$ cat src/rtl/i2c_scl_engine_if.sv
// Command/strobe bundle between the I2C SCL engine and its command source / SDA block.
interface i2c_scl_engine_if;
   logic       Cmd_Valid;
   logic [1:0] Cmd;
   logic       Cmd_Ready;
   logic       Scl_Oe;
   logic       Scl_In;
   logic       Sda_Update;
   logic       Sda_Sample;
   logic       Start_Strobe;
   logic       Stop_Strobe;
   logic [3:0] Bit_Index;
   logic       Done;
   logic       Cmd_Err;
   logic       Timeout;

   modport master (
      output Cmd_Valid, Cmd, Scl_In,
      input  Cmd_Ready, Scl_Oe, Sda_Update, Sda_Sample, Start_Strobe, Stop_Strobe,
             Bit_Index, Done, Cmd_Err, Timeout
   );

   modport slave (
      input  Cmd_Valid, Cmd, Scl_In,
      output Cmd_Ready, Scl_Oe, Sda_Update, Sda_Sample, Start_Strobe, Stop_Strobe,
             Bit_Index, Done, Cmd_Err, Timeout
   );
endinterface

$ cat src/rtl/i2c_scl_engine.sv
// Command-driven I2C SCL generator with SDA phase strobes.
// Optional clock stretching with timeout when SCL_STRETCH_EN is defined.
module i2c_scl_engine #(
   parameter int HALF_PERIOD     = 20,
   parameter int BITS_PER_FRAME  = 9,
   parameter int STRETCH_TIMEOUT = 1000
) (
   input logic             clk,
   input logic             rst,
   i2c_scl_engine_if.slave bus
);
   localparam int               CNT_W    = $clog2(HALF_PERIOD);
   localparam logic [CNT_W-1:0] MID      = CNT_W'(HALF_PERIOD / 2);
   localparam logic [CNT_W-1:0] LAST     = CNT_W'(HALF_PERIOD - 1);
   localparam logic [CNT_W-1:0] CNT_ONE  = CNT_W'(1);
   localparam logic [3:0]       LAST_BIT = 4'(BITS_PER_FRAME - 1);

   localparam logic [1:0] CMD_START = 2'b00;
   localparam logic [1:0] CMD_FRAME = 2'b01;
   localparam logic [1:0] CMD_STOP  = 2'b10;

   typedef enum logic [2:0] {
      S_IDLE, S_HOLD, S_RS_LOW, S_ST_HIGH, S_F_LOW, S_F_HIGH, S_P_LOW, S_P_HIGH
   } state_t;

   state_t           state_q, state_d;
   logic [CNT_W-1:0] cnt_q, cnt_d;
   logic [3:0]       bit_q, bit_d;
   logic             scl_oe_q, scl_oe_d;
   logic             done_q, done_d;
   logic             err_q, err_d;
   logic             timeout_q, timeout_d;

   logic accept;
   logic busy;
   logic high_half;
   logic hold_cnt;
   logic stretch_expired;
   logic half_end;
   logic at_mid;

   assign accept    = bus.Cmd_Valid && bus.Cmd_Ready;
   assign busy      = (state_q != S_IDLE) && (state_q != S_HOLD);
   assign high_half = (state_q == S_ST_HIGH) || (state_q == S_F_HIGH) || (state_q == S_P_HIGH);

`ifdef SCL_STRETCH_EN
   localparam int ST_W = $clog2(STRETCH_TIMEOUT + 1);

   logic            scl_in_p0, scl_in_p1;
   logic [ST_W-1:0] str_q, str_d;

   // Two-flop synchroniser for the asynchronous SCL pin readback
   always_ff @(posedge clk) begin
      scl_in_p0 <= bus.Scl_In;
      scl_in_p1 <= scl_in_p0;
   end

   // A high half does not start counting until the line is actually seen high
   assign hold_cnt        = high_half && (cnt_q == '0) && !scl_in_p1;
   assign stretch_expired = hold_cnt && (str_q == ST_W'(STRETCH_TIMEOUT - 1));

   always_comb begin
      str_d = '0;
      if (hold_cnt) str_d = str_q + ST_W'(1);
   end

   always_ff @(posedge clk) begin
      if (rst) str_q <= '0;
      else     str_q <= str_d;
   end
`else
   localparam int unused_stretch_timeout = STRETCH_TIMEOUT;
   logic unused_scl_in;

   assign unused_scl_in   = bus.Scl_In;
   assign hold_cnt        = 1'b0;
   assign stretch_expired = 1'b0;
`endif

   assign half_end = !hold_cnt && (cnt_q == LAST);
   assign at_mid   = (cnt_q == MID);

   always_comb begin
      state_d   = state_q;
      cnt_d     = cnt_q;
      bit_d     = bit_q;
      scl_oe_d  = scl_oe_q;
      done_d    = 1'b0;
      err_d     = 1'b0;
      timeout_d = 1'b0;

      if (busy && !hold_cnt) cnt_d = half_end ? '0 : cnt_q + CNT_ONE;

      case (state_q)
         S_IDLE: begin
            if (accept) begin
               cnt_d = '0;
               if (bus.Cmd == CMD_START) state_d = S_ST_HIGH;
               else                      err_d   = 1'b1;
            end
         end
         S_HOLD: begin
            if (accept) begin
               cnt_d = '0;
               case (bus.Cmd)
                  CMD_START: state_d = S_RS_LOW;
                  CMD_FRAME: state_d = S_F_LOW;
                  CMD_STOP:  state_d = S_P_LOW;
                  default:   err_d   = 1'b1;
               endcase
            end
         end
         S_RS_LOW: begin
            if (half_end) begin
               state_d  = S_ST_HIGH;
               scl_oe_d = 1'b0;
            end
         end
         S_ST_HIGH: begin
            if (half_end) begin
               state_d  = S_HOLD;
               scl_oe_d = 1'b1;
               done_d   = 1'b1;
            end
         end
         S_F_LOW: begin
            if (half_end) begin
               state_d  = S_F_HIGH;
               scl_oe_d = 1'b0;
            end
         end
         S_F_HIGH: begin
            if (half_end) begin
               scl_oe_d = 1'b1;
               if (bit_q == LAST_BIT) begin
                  state_d = S_HOLD;
                  bit_d   = '0;
                  done_d  = 1'b1;
               end else begin
                  state_d = S_F_LOW;
                  bit_d   = bit_q + 4'd1;
               end
            end
         end
         S_P_LOW: begin
            if (half_end) begin
               state_d  = S_P_HIGH;
               scl_oe_d = 1'b0;
            end
         end
         S_P_HIGH: begin
            if (half_end) begin
               state_d = S_IDLE;
               done_d  = 1'b1;
            end
         end
         default: state_d = S_IDLE;
      endcase

      // A slave that never releases SCL forfeits the transfer
      if (stretch_expired) begin
         state_d   = S_IDLE;
         cnt_d     = '0;
         bit_d     = '0;
         scl_oe_d  = 1'b0;
         done_d    = 1'b0;
         timeout_d = 1'b1;
      end
   end

   always_ff @(posedge clk) begin
      if (rst) begin
         state_q   <= S_IDLE;
         cnt_q     <= '0;
         bit_q     <= '0;
         scl_oe_q  <= 1'b0;
         done_q    <= 1'b0;
         err_q     <= 1'b0;
         timeout_q <= 1'b0;
      end else begin
         state_q   <= state_d;
         cnt_q     <= cnt_d;
         bit_q     <= bit_d;
         scl_oe_q  <= scl_oe_d;
         done_q    <= done_d;
         err_q     <= err_d;
         timeout_q <= timeout_d;
      end
   end

   assign bus.Cmd_Ready    = !rst && !busy;
   assign bus.Scl_Oe       = scl_oe_q;
   assign bus.Sda_Update   = at_mid && ((state_q == S_RS_LOW) || (state_q == S_F_LOW) ||
                                        (state_q == S_P_LOW));
   assign bus.Sda_Sample   = at_mid && (state_q == S_F_HIGH);
   assign bus.Start_Strobe = at_mid && (state_q == S_ST_HIGH);
   assign bus.Stop_Strobe  = at_mid && (state_q == S_P_HIGH);
   assign bus.Bit_Index    = bit_q;
   assign bus.Done         = done_q;
   assign bus.Cmd_Err      = err_q;
   assign bus.Timeout      = timeout_q;
endmodule

$ cat src/flat_wrapper.sv
// flat-port wrapper written by rule: the top's interface ports become plain ports
module i2c_scl_engine_flat 
#(
   parameter int HALF_PERIOD     = 20,
   parameter int BITS_PER_FRAME  = 9,
   parameter int STRETCH_TIMEOUT = 1000
)
  (clk, rst, bus_Cmd_Valid, bus_Cmd, bus_Scl_In, bus_Cmd_Ready, bus_Scl_Oe, bus_Sda_Update, bus_Sda_Sample, bus_Start_Strobe, bus_Stop_Strobe, bus_Bit_Index, bus_Done, bus_Cmd_Err, bus_Timeout);
  i2c_scl_engine_if bus_i ();
  input logic clk;
  input logic rst;
  input wire logic [$bits(bus_i.Cmd_Valid)-1:0] bus_Cmd_Valid;
  input wire logic [$bits(bus_i.Cmd)-1:0] bus_Cmd;
  input wire logic [$bits(bus_i.Scl_In)-1:0] bus_Scl_In;
  output wire logic [$bits(bus_i.Cmd_Ready)-1:0] bus_Cmd_Ready;
  output wire logic [$bits(bus_i.Scl_Oe)-1:0] bus_Scl_Oe;
  output wire logic [$bits(bus_i.Sda_Update)-1:0] bus_Sda_Update;
  output wire logic [$bits(bus_i.Sda_Sample)-1:0] bus_Sda_Sample;
  output wire logic [$bits(bus_i.Start_Strobe)-1:0] bus_Start_Strobe;
  output wire logic [$bits(bus_i.Stop_Strobe)-1:0] bus_Stop_Strobe;
  output wire logic [$bits(bus_i.Bit_Index)-1:0] bus_Bit_Index;
  output wire logic [$bits(bus_i.Done)-1:0] bus_Done;
  output wire logic [$bits(bus_i.Cmd_Err)-1:0] bus_Cmd_Err;
  output wire logic [$bits(bus_i.Timeout)-1:0] bus_Timeout;
  assign bus_i.Cmd_Valid = bus_Cmd_Valid;
  assign bus_i.Cmd = bus_Cmd;
  assign bus_i.Scl_In = bus_Scl_In;
  assign bus_Cmd_Ready = bus_i.Cmd_Ready;
  assign bus_Scl_Oe = bus_i.Scl_Oe;
  assign bus_Sda_Update = bus_i.Sda_Update;
  assign bus_Sda_Sample = bus_i.Sda_Sample;
  assign bus_Start_Strobe = bus_i.Start_Strobe;
  assign bus_Stop_Strobe = bus_i.Stop_Strobe;
  assign bus_Bit_Index = bus_i.Bit_Index;
  assign bus_Done = bus_i.Done;
  assign bus_Cmd_Err = bus_i.Cmd_Err;
  assign bus_Timeout = bus_i.Timeout;
  i2c_scl_engine #(.HALF_PERIOD(HALF_PERIOD), .BITS_PER_FRAME(BITS_PER_FRAME), .STRETCH_TIMEOUT(STRETCH_TIMEOUT)) u_core (.clk(clk), .rst(rst), .bus(bus_i));
endmodule
$ cat config.mk
export PLATFORM = asap7
export DESIGN_NAME = i2c_scl_engine_flat
export DESIGN_NICKNAME = d
export VERILOG_FILES = /design/src/rtl/i2c_scl_engine_if.sv /design/src/rtl/i2c_scl_engine.sv /design/src/flat_wrapper.sv
export SDC_FILE = /design/constraint.sdc
export NUM_CORES = 1
export LEC_CHECK = 0
export ABC_AREA = 1
export BUFFER_PORTS_ARGS = -buffer_cell BUFx3_ASAP7_75t_R
export CORE_UTILIZATION = 50
export CORNER = TC
export CTS_CLUSTER_DIAMETER = 40
export DETAILED_ROUTE_END_ITERATION = 7
export PLACE_DENSITY = 0.73
export REMOVE_ABC_BUFFERS = 1
export SKIP_CTS_REPAIR_TIMING = 1
export SYNTH_ARGS = -nofsm -noshare
export SYNTH_HDL_FRONTEND = slang
export SYNTH_SLANG_ARGS = --single-unit
$ cat constraint.sdc
# times in ps, capacitances in fF
create_clock -name clk -period 630 [get_ports clk]
set_clock_uncertainty 10 [all_clocks]
set_input_delay 0 -clock clk [delete_from_list [all_inputs] [get_ports clk]]
set_output_delay 0 -clock clk [all_outputs]
set_load 5 [all_outputs]
==> metrics.md, run 1 <==
| Metric | Value |
|---|---|
| Synth async-reset ratio | `0` |
| Flop pwr share | `0.389` |
| Count leader, synth | `INVx1` |
| #FFs+latches synth | `15` |
| Area of the multi-input gates | `9.10 um2` |
| Post-Route WL | `240 um` |
| Core area | `29.5 um2` |
| Seq. cell area | `4.37 um2` |
| Final setup fails | `0` |
| Buffers added on ports | `16` |
| Synth area leaders | `DFFHQNx1, NOR2x1, NAND3x1` |
| Comb pwr share | `0.391` |
| Global-route M2 utilization | `0.123` |
| CTS Buffer Depth | `2` |
| Final Max Tran Viols | `0` |
| Cell Area, Synth | `15.0 um2` |
| Worst setup SP type | `register` |
| Remaining global-route overflow | `0` |
| Clock power share | `0.220` |
| Worst-path clk slew | `29 ps` |
| Cts bufs inserted | `3` |
| Die Ht | `7.48 um` |
| Worst-Margin Slew | `99.4 ps` |
| Final ANT Viol Nets | `0` |
| CTS tree | `built` |
| Vias in the first global route | `1013` |
| Via count | `1071` |
| DP Wirelength | `198 um` |
| P_int | `0.0580 mW` |
| Setup tns final | `0 ps` |
| Power Dens Cells | `5220 mW/mm2` |
| Gr busiest metal | `M2` |
| Starting density of the core | `0.510` |
| Critical path arrival | `326 ps` |
| Die X | `7.48 um` |
| ANT cells | `0` |
| Top FF cell, synth | `DFFHQNx1` |
| Switching pwr | `0.0375 mW` |
| Largest area contributor in the netlist | `DFFHQNx1` |
| Ratio of cells with drive above 1 in the final layout | `0.301` |
| Period utilization | `0.475` |
| WL/cell | `1.22 um` |
| RSZ-0062 raised after global routing | `false` |
| Area fraction of the dominant cell type after synthesis | `0.291` |
| Max-cap violations | `0` |
| Peak supply drop | `2.17 mV` |
| Die footprint | `56.0 um2` |
| FMAX | `3.34 GHz` |
| CP Capture Type | `register` |
| Sequential share of the synthesized area | `0.291` |
| Outcome | `complete, no violations` |
| Largest net degree at the start of global routing | `10` |
| Ports | `19` |
| H-tree levels | `1` |
| Routed wl M3 | `114 um` |
| FP Rows | `20` |
| Leakage | `16.6 nW` |
| Fillers | `165` |
| Ys Warns | `1` |
| First-pass GRT wire length | `413 um` |
| Minimum clock period | `299 ps` |
| GR Util M4 | `0.0196` |
| Finished Layout Cells | `196` |
| Hold slack | `4.66 ps` |
| Nets | `163` |
| Area delta synth->final | `21.6%` |
| M4 wire length | `12 um` |
| Sw frac | `0.393` |
| GRT Total Usage | `0.0566` |
| Mapped Cells | `131` |
| Skew-Pair Late Insertion Delay | `44 ps` |
| CTS sink count | `15` |
| Synth top cells by count | `INVx1, DFFHQNx1, NOR2x1` |
| Final GP Congestion | `0.476` |
| DR vias/cell | `5.46` |
| CP Class | `reg2reg` |
| Post-Place Cells | `183` |
| Post-synthesis cell type count | `26` |
| WL M2 | `102 um` |
| HP Class | `in2reg` |
| Drt pass-1 iters | `2` |
| CP Max Fanout | `9` |
| Total power draw | `0.0955 mW` |
| Avg Cell Area, Syn | `0.115 um2` |
| Hold Fails Final Rpt | `0` |
| Clock root buffer | `BUFx2` |
| Rel. slew slack | `0.689` |
| DR iter-0 viols | `14` |
| # DRC | `0` |
| Data required time at the worst endpoint | `657 ps` |
| M3 Use GR | `0.109` |
placed cells by master (no fill, tap or decap), drive strengths merged:
cell type | Yosys | routed
OAI21 | 4 | 4
AOI21 | 7 | 7
AND2 | 6 | 6
TIELO | 1 | 1
OR2 | 1 | 1
AO21 | 8 | 8
OA211 | 1 | 1
NAND3 | 7 | 7
XOR2 | 3 | 3
OR4 | 1 | 1
AND5 | 1 | 1
NOR2 | 14 | 14
INV | 25 | 25
AND3 | 11 | 11
NOR3 | 3 | 3
AND4 | 1 | 1
DFFHQN | 15 | 15
NAND2 | 14 | 14
OA21 | 3 | 3
BUF | 4 | 29
OR3 | 1 | 1
path summary, 6_finish.rpt:
kind                                   startpoint           endpoint  slack [ps]  cells past startpoint
worst max register to register  u_core.state_q[2]  u_core.state_q[1]         331                      8
worst min register to register  u_core.bus.Scl_Oe  u_core.bus.Scl_Oe          67                      3
worst min-delay path                bus_Cmd_Valid    u_core.cnt_q[0]           5                      5
worst max-delay path            u_core.state_q[2]  u_core.state_q[1]         331                      8
metal layers:
layer	vias to the layer above	part of all wire
M7	-	0
M3	37	0.48
M6	0	0
M1	464	-
M2	556	0.43
M4	14	0.050
M5	0	0.042
power by group through the flow:
stage | clock network, mW | registers, mW | logic (mW)
global route | 0.0223 | 0.0374 | 0.0393
detailed placement | 0 | 0.0385 | 0.0354
global placement | 0 | 0.0384 | 0.0351
CTS | 0.0214 | 0.0372 | 0.0355
floorplan | 0 | 0.0379 | 0.0309
finish | 0.0210 | 0.0372 | 0.0373
metrics by stage:
stage               setup WS, ps   util  area (um2)
floorplan                    353      -        14.6
global placement             349  0.584        17.2
CTS                          344  0.599        17.6
finish                       331  0.621        18.3
detailed placement           345  0.584        17.2
global route                 317  0.621        18.3
final cells by class:
type | instances | share of cell area
clock buffers | 4 | 0.0231
well taps | 40 | 0.0638
flip-flops and latches | 15 | 0.239
repair buffers | 25 | 0.112
inverters | 25 | 0.0614
multi-input cells | 86 | 0.498
tie cells | 1 | 0.00239
kinds of logic (layout without fill, tap and decap cells):
family,Yosys count,count (layout),synth area share
xor+xnor,3,3,0.0320
other cells,1,1,0.00291
flops,15,15,0.291
compound gates,23,23,0.160
buf+inv,29,54,0.101
simple gates,60,60,0.413
worst max-delay path: stages, from the launching register on:
cell      delay, ps
DFFHQNx1         92
NAND2x2          51
NOR2x2           27
NAND2x2          21
OAI21x1          27
INVx3            16
OAI21x1          12
AOI21x1          13
BUFx2            19
state kept, by name, indices dropped and copies added (netlist names):
register              flops
u_core.cnt_q              5
u_core.bus.Cmd_Err        1
u_core.bus.Done           1
u_core.bus.Scl_Oe         1
u_core.bus.Bit_Index      4
u_core.state_q            3
No activity file was read; power rests on OpenSTA's default activity.
==> inputs of run 2 (changes only) <==
==> constraint.sdc (replaced) <==
# times in ps, capacitances in fF
create_clock -name clk -period 280 [get_ports clk]
set_clock_uncertainty 10 [all_clocks]
set_input_delay 0 -clock clk [delete_from_list [all_inputs] [get_ports clk]]
set_output_delay 0 -clock clk [all_outputs]
set_load 5 [all_outputs]
==> metrics.md, run 2 (synthesis gave the netlist of run 1 again) <==
| Metric | Value |
|---|---|
| Outcome | `complete, no violations` |
| Die X | `7.48 um` |
| Final Max Tran Viols | `0` |
| Seq. cell area | `4.37 um2` |
| Drt pass-1 iters | `2` |
| Core area | `29.5 um2` |
| Flop pwr share | `0.410` |
| Peak supply drop | `4.56 mV` |
| FP Rows | `20` |
| Data required time at the worst endpoint | `270 ps` |
| Final setup fails | `0` |
| Worst setup SP type | `register` |
| Post-Route WL | `243 um` |
| Ports | `19` |
| Hold Fails Final Rpt | `0` |
| CP Capture Type | `output pin` |
| Largest net degree at the start of global routing | `9` |
| Power Dens Cells | `11100 mW/mm2` |
| DR vias/cell | `5.60` |
| FMAX | `3.82 GHz` |
| Die footprint | `56.0 um2` |
| Nets | `163` |
| First-pass GRT wire length | `419 um` |
| Worst-Margin Slew | `83.6 ps` |
| Final GP Congestion | `0.458` |
| DR iter-0 viols | `24` |
| Cts bufs inserted | `3` |
| Period utilization | `0.935` |
| CTS tree | `built` |
| CTS Buffer Depth | `2` |
| DP Wirelength | `203 um` |
| CP Class | `reg2out` |
| Max-cap violations | `0` |
| CP Max Fanout | `5` |
| Remaining global-route overflow | `0` |
| Ratio of cells with drive above 1 in the final layout | `0.301` |
| Clock power share | `0.175` |
| Top reg by flops | `u_core.cnt_q` |
| Sw frac | `0.416` |
| Die Ht | `7.48 um` |
| Buffers added on ports | `16` |
| Commonest non-fill, non-tap cell in the layout | `INVx1` |
| WL/cell | `1.24 um` |
| Minimum clock period | `262 ps` |
| Skew-Pair Late Insertion Delay | `43 ps` |
| Setup tns final | `0 ps` |
| Critical path arrival | `252 ps` |
| Final ANT Viol Nets | `0` |
| ANT cells | `0` |
| GRT Total Usage | `0.0576` |
| Fillers | `160` |
| Leakage | `16.5 nW` |
| # DRC | `0` |
| FF-to-FF setup slack | `18 ps` |
| Comb pwr share | `0.416` |
| P_int | `0.118 mW` |
| Area delta synth->final | `21.0%` |
| Starting density of the core | `0.510` |
| RSZ-0062 raised after global routing | `false` |
| Clock root buffer | `BUFx2` |
| Switching pwr | `0.0838 mW` |
| Area of the multi-input gates | `9.10 um2` |
| Most frequent cells in the layout | `INVx1, BUFx3, DFFHQNx1` |
| H-tree levels | `1` |
| CTS sink count | `15` |
| Rel. slew slack | `0.739` |
| Largest register FFs | `5` |
| Vias in the first global route | `1033` |
| Via count | `1097` |
| Final core occ | `0.617` |
| Worst-path clk slew | `28 ps` |
| HP Class | `in2reg` |
## run 2: worst paths after layout
kind / start / end / depth (start not counted)
max: u_core.state_q[1] / bus_Sda_Sample / 5
min: bus_Cmd_Valid / u_core.cnt_q[0] / 5
max reg2reg: u_core.state_q[1] / u_core.bus.Bit_Index[3] / 6
min reg2reg: u_core.bus.Scl_Oe / u_core.bus.Scl_Oe / 3
## run 2: cell type report
class | count | area share
multi-input cells | 86 | 0.500
well taps | 40 | 0.0642
flip-flops and latches | 15 | 0.241
inverters | 25 | 0.0617
clock buffers | 4 | 0.0160
tie cells | 1 | 0.00241
repair buffers | 25 | 0.115
## run 2: power groups by stage
stage | combinational [mW] | sequential [mW] | clock, mW
final | 0.0837 | 0.0825 | 0.0352
after floorplan | 0.0696 | 0.0853 | 0
after global routing | 0.0873 | 0.0830 | 0.0377
after detailed placement | 0.0820 | 0.0854 | 0
after CTS | 0.0822 | 0.0825 | 0.0355
after global placement | 0.0813 | 0.0852 | 0
## run 2: per-stage QoR
stage	power [mW]	hold WS, ps	area, um2	setup WS, ps	std cells
floorplan	0.155	-15.3	14.6	3.22	127
global placement	0.166	11.2	17.4	22.4	185
detailed placement	0.167	11.1	17.4	18.7	185
CTS	0.200	-40.8	17.7	17.8	189
global route	0.208	5.92	18.2	7.11	196
finish	0.201	4.02	18.2	18.2	196
## run 2: per-layer routing
layer,global-route usage,wire length (um)
M2,0.122,105
M7,0,0
M3,0.115,115
M6,0,0
M4,0.0232,14
M5,0.0207,8
## run 2: critical path: stages, from the launching register on
cell and delay (ps):
DFFHQNx1 79, INVx1 35, NOR3x1 21, BUFx3 29, AND2x2 21, BUFx3 22
==> inputs of run 3 (changes only) <==
--- a/config.mk
+++ b/config.mk
@@ -13,6 +13,7 @@
 export DETAILED_ROUTE_END_ITERATION = 7
 export PLACE_DENSITY = 0.73
 export REMOVE_ABC_BUFFERS = 1
+export SETUP_SLACK_MARGIN = 50.0
 export SKIP_CTS_REPAIR_TIMING = 1
 export SYNTH_ARGS = -nofsm -noshare
 export SYNTH_HDL_FRONTEND = slang
==> metrics.md, run 3 (synthesis gave the netlist of run 1 again) <==
| Metric | Value |
|---|---|
| Nets | `167` |
| DR iter-0 viols | `10` |
| CTS sink count | `15` |
| Clock root buffer | `BUFx2` |
| H-tree levels | `1` |
| RSZ-0062 raised after global routing | `true` |
| Placed instance area | `17.4 um2` |
| Commonest non-fill, non-tap cell in the layout | `BUFx3` |
| CP Buf/Inv Count | `1` |
| Die footprint | `56.0 um2` |
| Final ANT Viol Nets | `0` |
| Ports | `19` |
| Area delta synth->final | `26.5%` |
| Setup tns final | `0 ps` |
| Worst-path clk slew | `27 ps` |
| Rel. slew slack | `0.784` |
| Crit-path cells | `NAND2x2, NOR2x2, NAND2x2, OAI21x1, INVx3, OAI21x1, AOI21x1` |
| Starting density of the core | `0.510` |
| Final Max Tran Viols | `0` |
| Fillers | `161` |
| GRT Total Usage | `0.0576` |
| Cts bufs inserted | `3` |
| Power Dens Cells | `11200 mW/mm2` |
| CP top delay family | `simple AND/OR/NAND/NOR gates` |
| Most frequent cells in the layout | `BUFx3, INVx1, DFFHQNx1` |
| CTS Buffer Depth | `2` |
| Final setup fails | `0` |
| Final core occ | `0.646` |
| Core area | `29.5 um2` |
| FP Rows | `20` |
| Period utilization | `0.885` |
| Die Ht | `7.48 um` |
| CP Class | `reg2reg` |
| First-pass GRT wire length | `419 um` |
| Outcome | `finished, violations left` |
| CTS tree | `built` |
| Slowest-stage cell, CP | `DFFHQNx2` |
| Vias in the first global route | `1033` |
| Peak supply drop | `4.56 mV` |
| HP Class | `in2reg` |
| WL/cell | `1.29 um` |
| Worst path max stage delay | `76 ps` |
| ANT cells | `0` |
| Buffers added on ports | `16` |
| DP Wirelength | `203 um` |
| DR vias/cell | `5.54` |
| Skew-Pair Late Insertion Delay | `44 ps` |
| Worst setup SP type | `register` |
| Hold Fails Final Rpt | `5` |
| Final GP Congestion | `0.458` |
| Worst-Margin Slew | `69.1 ps` |
| Post-Route WL | `258 um` |
| Post-route cell area | `19.0 um2` |
| CP Max Fanout | `8` |
| Largest net degree at the start of global routing | `9` |
| FMAX | `4.04 GHz` |
| Remaining global-route overflow | `0` |
| Critical path arrival | `271 ps` |
| Hold slack | `-42.5 ps` |
| Largest register FFs | `5` |
| CP Capture Type | `register` |
| Top reg by flops | `u_core.cnt_q` |
| Ratio of cells with drive above 1 in the final layout | `0.375` |
| Via count | `1108` |
| Max-cap violations | `0` |
| Leakage | `18.1 nW` |
| # DRC | `0` |
| Failing checks | `negative hold slack` |
| Data required time at the worst endpoint | `304 ps` |
| Die X | `7.48 um` |
| Drt pass-1 iters | `2` |
| Minimum clock period | `248 ps` |
## run 3: cell types whose count changed in the layout (fill, tap and decap cells not counted), moves of 2 or more
cell	delta
BUFx3	+7
INVx1	-4
INVx2	+4
BUFx2	-3
DFFHQNx1	-2
DFFHQNx2	+2
## run 3: worst paths after layout
path                                         from                end  slack (ps)  depth (start not counted)
worst min register to register  u_core.bus.Scl_Oe  u_core.bus.Scl_Oe          68                          3
worst min-delay path                          rst  u_core.state_q[1]         -43                          2
worst max register to register  u_core.state_q[1]  u_core.state_q[1]          32                          7
worst max-delay path            u_core.state_q[1]  u_core.state_q[1]          32                          7
## run 3: cell type report
cell class / instances / area [um2] / area share
multi-input cells: 86 / 9.45 / 0.497
flip-flops and latches: 15 / 4.40 / 0.232
repair buffers: 29 / 2.48 / 0.130
inverters: 25 / 1.18 / 0.0621
well taps: 40 / 1.17 / 0.0613
clock buffers: 4 / 0.292 / 0.0153
tie cells: 1 / 0.0437 / 0.00230
## run 3: worst register-to-register path, stage by stage (launching register included)
cell and delay (ps):
DFFHQNx2 76, NAND2x2 37, NOR2x2 26, NAND2x2 21
OAI21x1 28, INVx3 16, OAI21x1 13, AOI21x1 12
## run 3: power breakdown
| part | switching [mW] | internal [mW] |
|---|---|---|
| Combinational | 0.0570 | 0.0374 |
| Clock | 0.0206 | 0.0146 |
| Sequential | 0.00910 | 0.0737 |
## run 3: metrics by stage
step / cells / setup WS [ps] / power, mW / hold WS [ps]
finish: 200 / 32.3 / 0.212 / -42.5
global route: 200 / 23.2 / 0.220 / -44.7
CTS: 189 / 17.8 / 0.200 / -40.8
global placement: 185 / 22.4 / 0.166 / 11.2
detailed placement: 185 / 18.7 / 0.167 / 11.1
floorplan: 127 / 3.22 / 0.155 / -15.3
## run 3: layer usage
| metal | track usage | wire [um] | vias up |
|---|---|---|---|
| M7 | 0 | 0 | - |
| M2 | 0.122 | 105 | 585 |
| M4 | 0.0232 | 14 | 13 |
| M3 | 0.115 | 131 | 38 |
| M6 | 0 | 0 | 0 |
| M1 | - | - | 472 |
| M5 | 0.0207 | 8 | 0 |
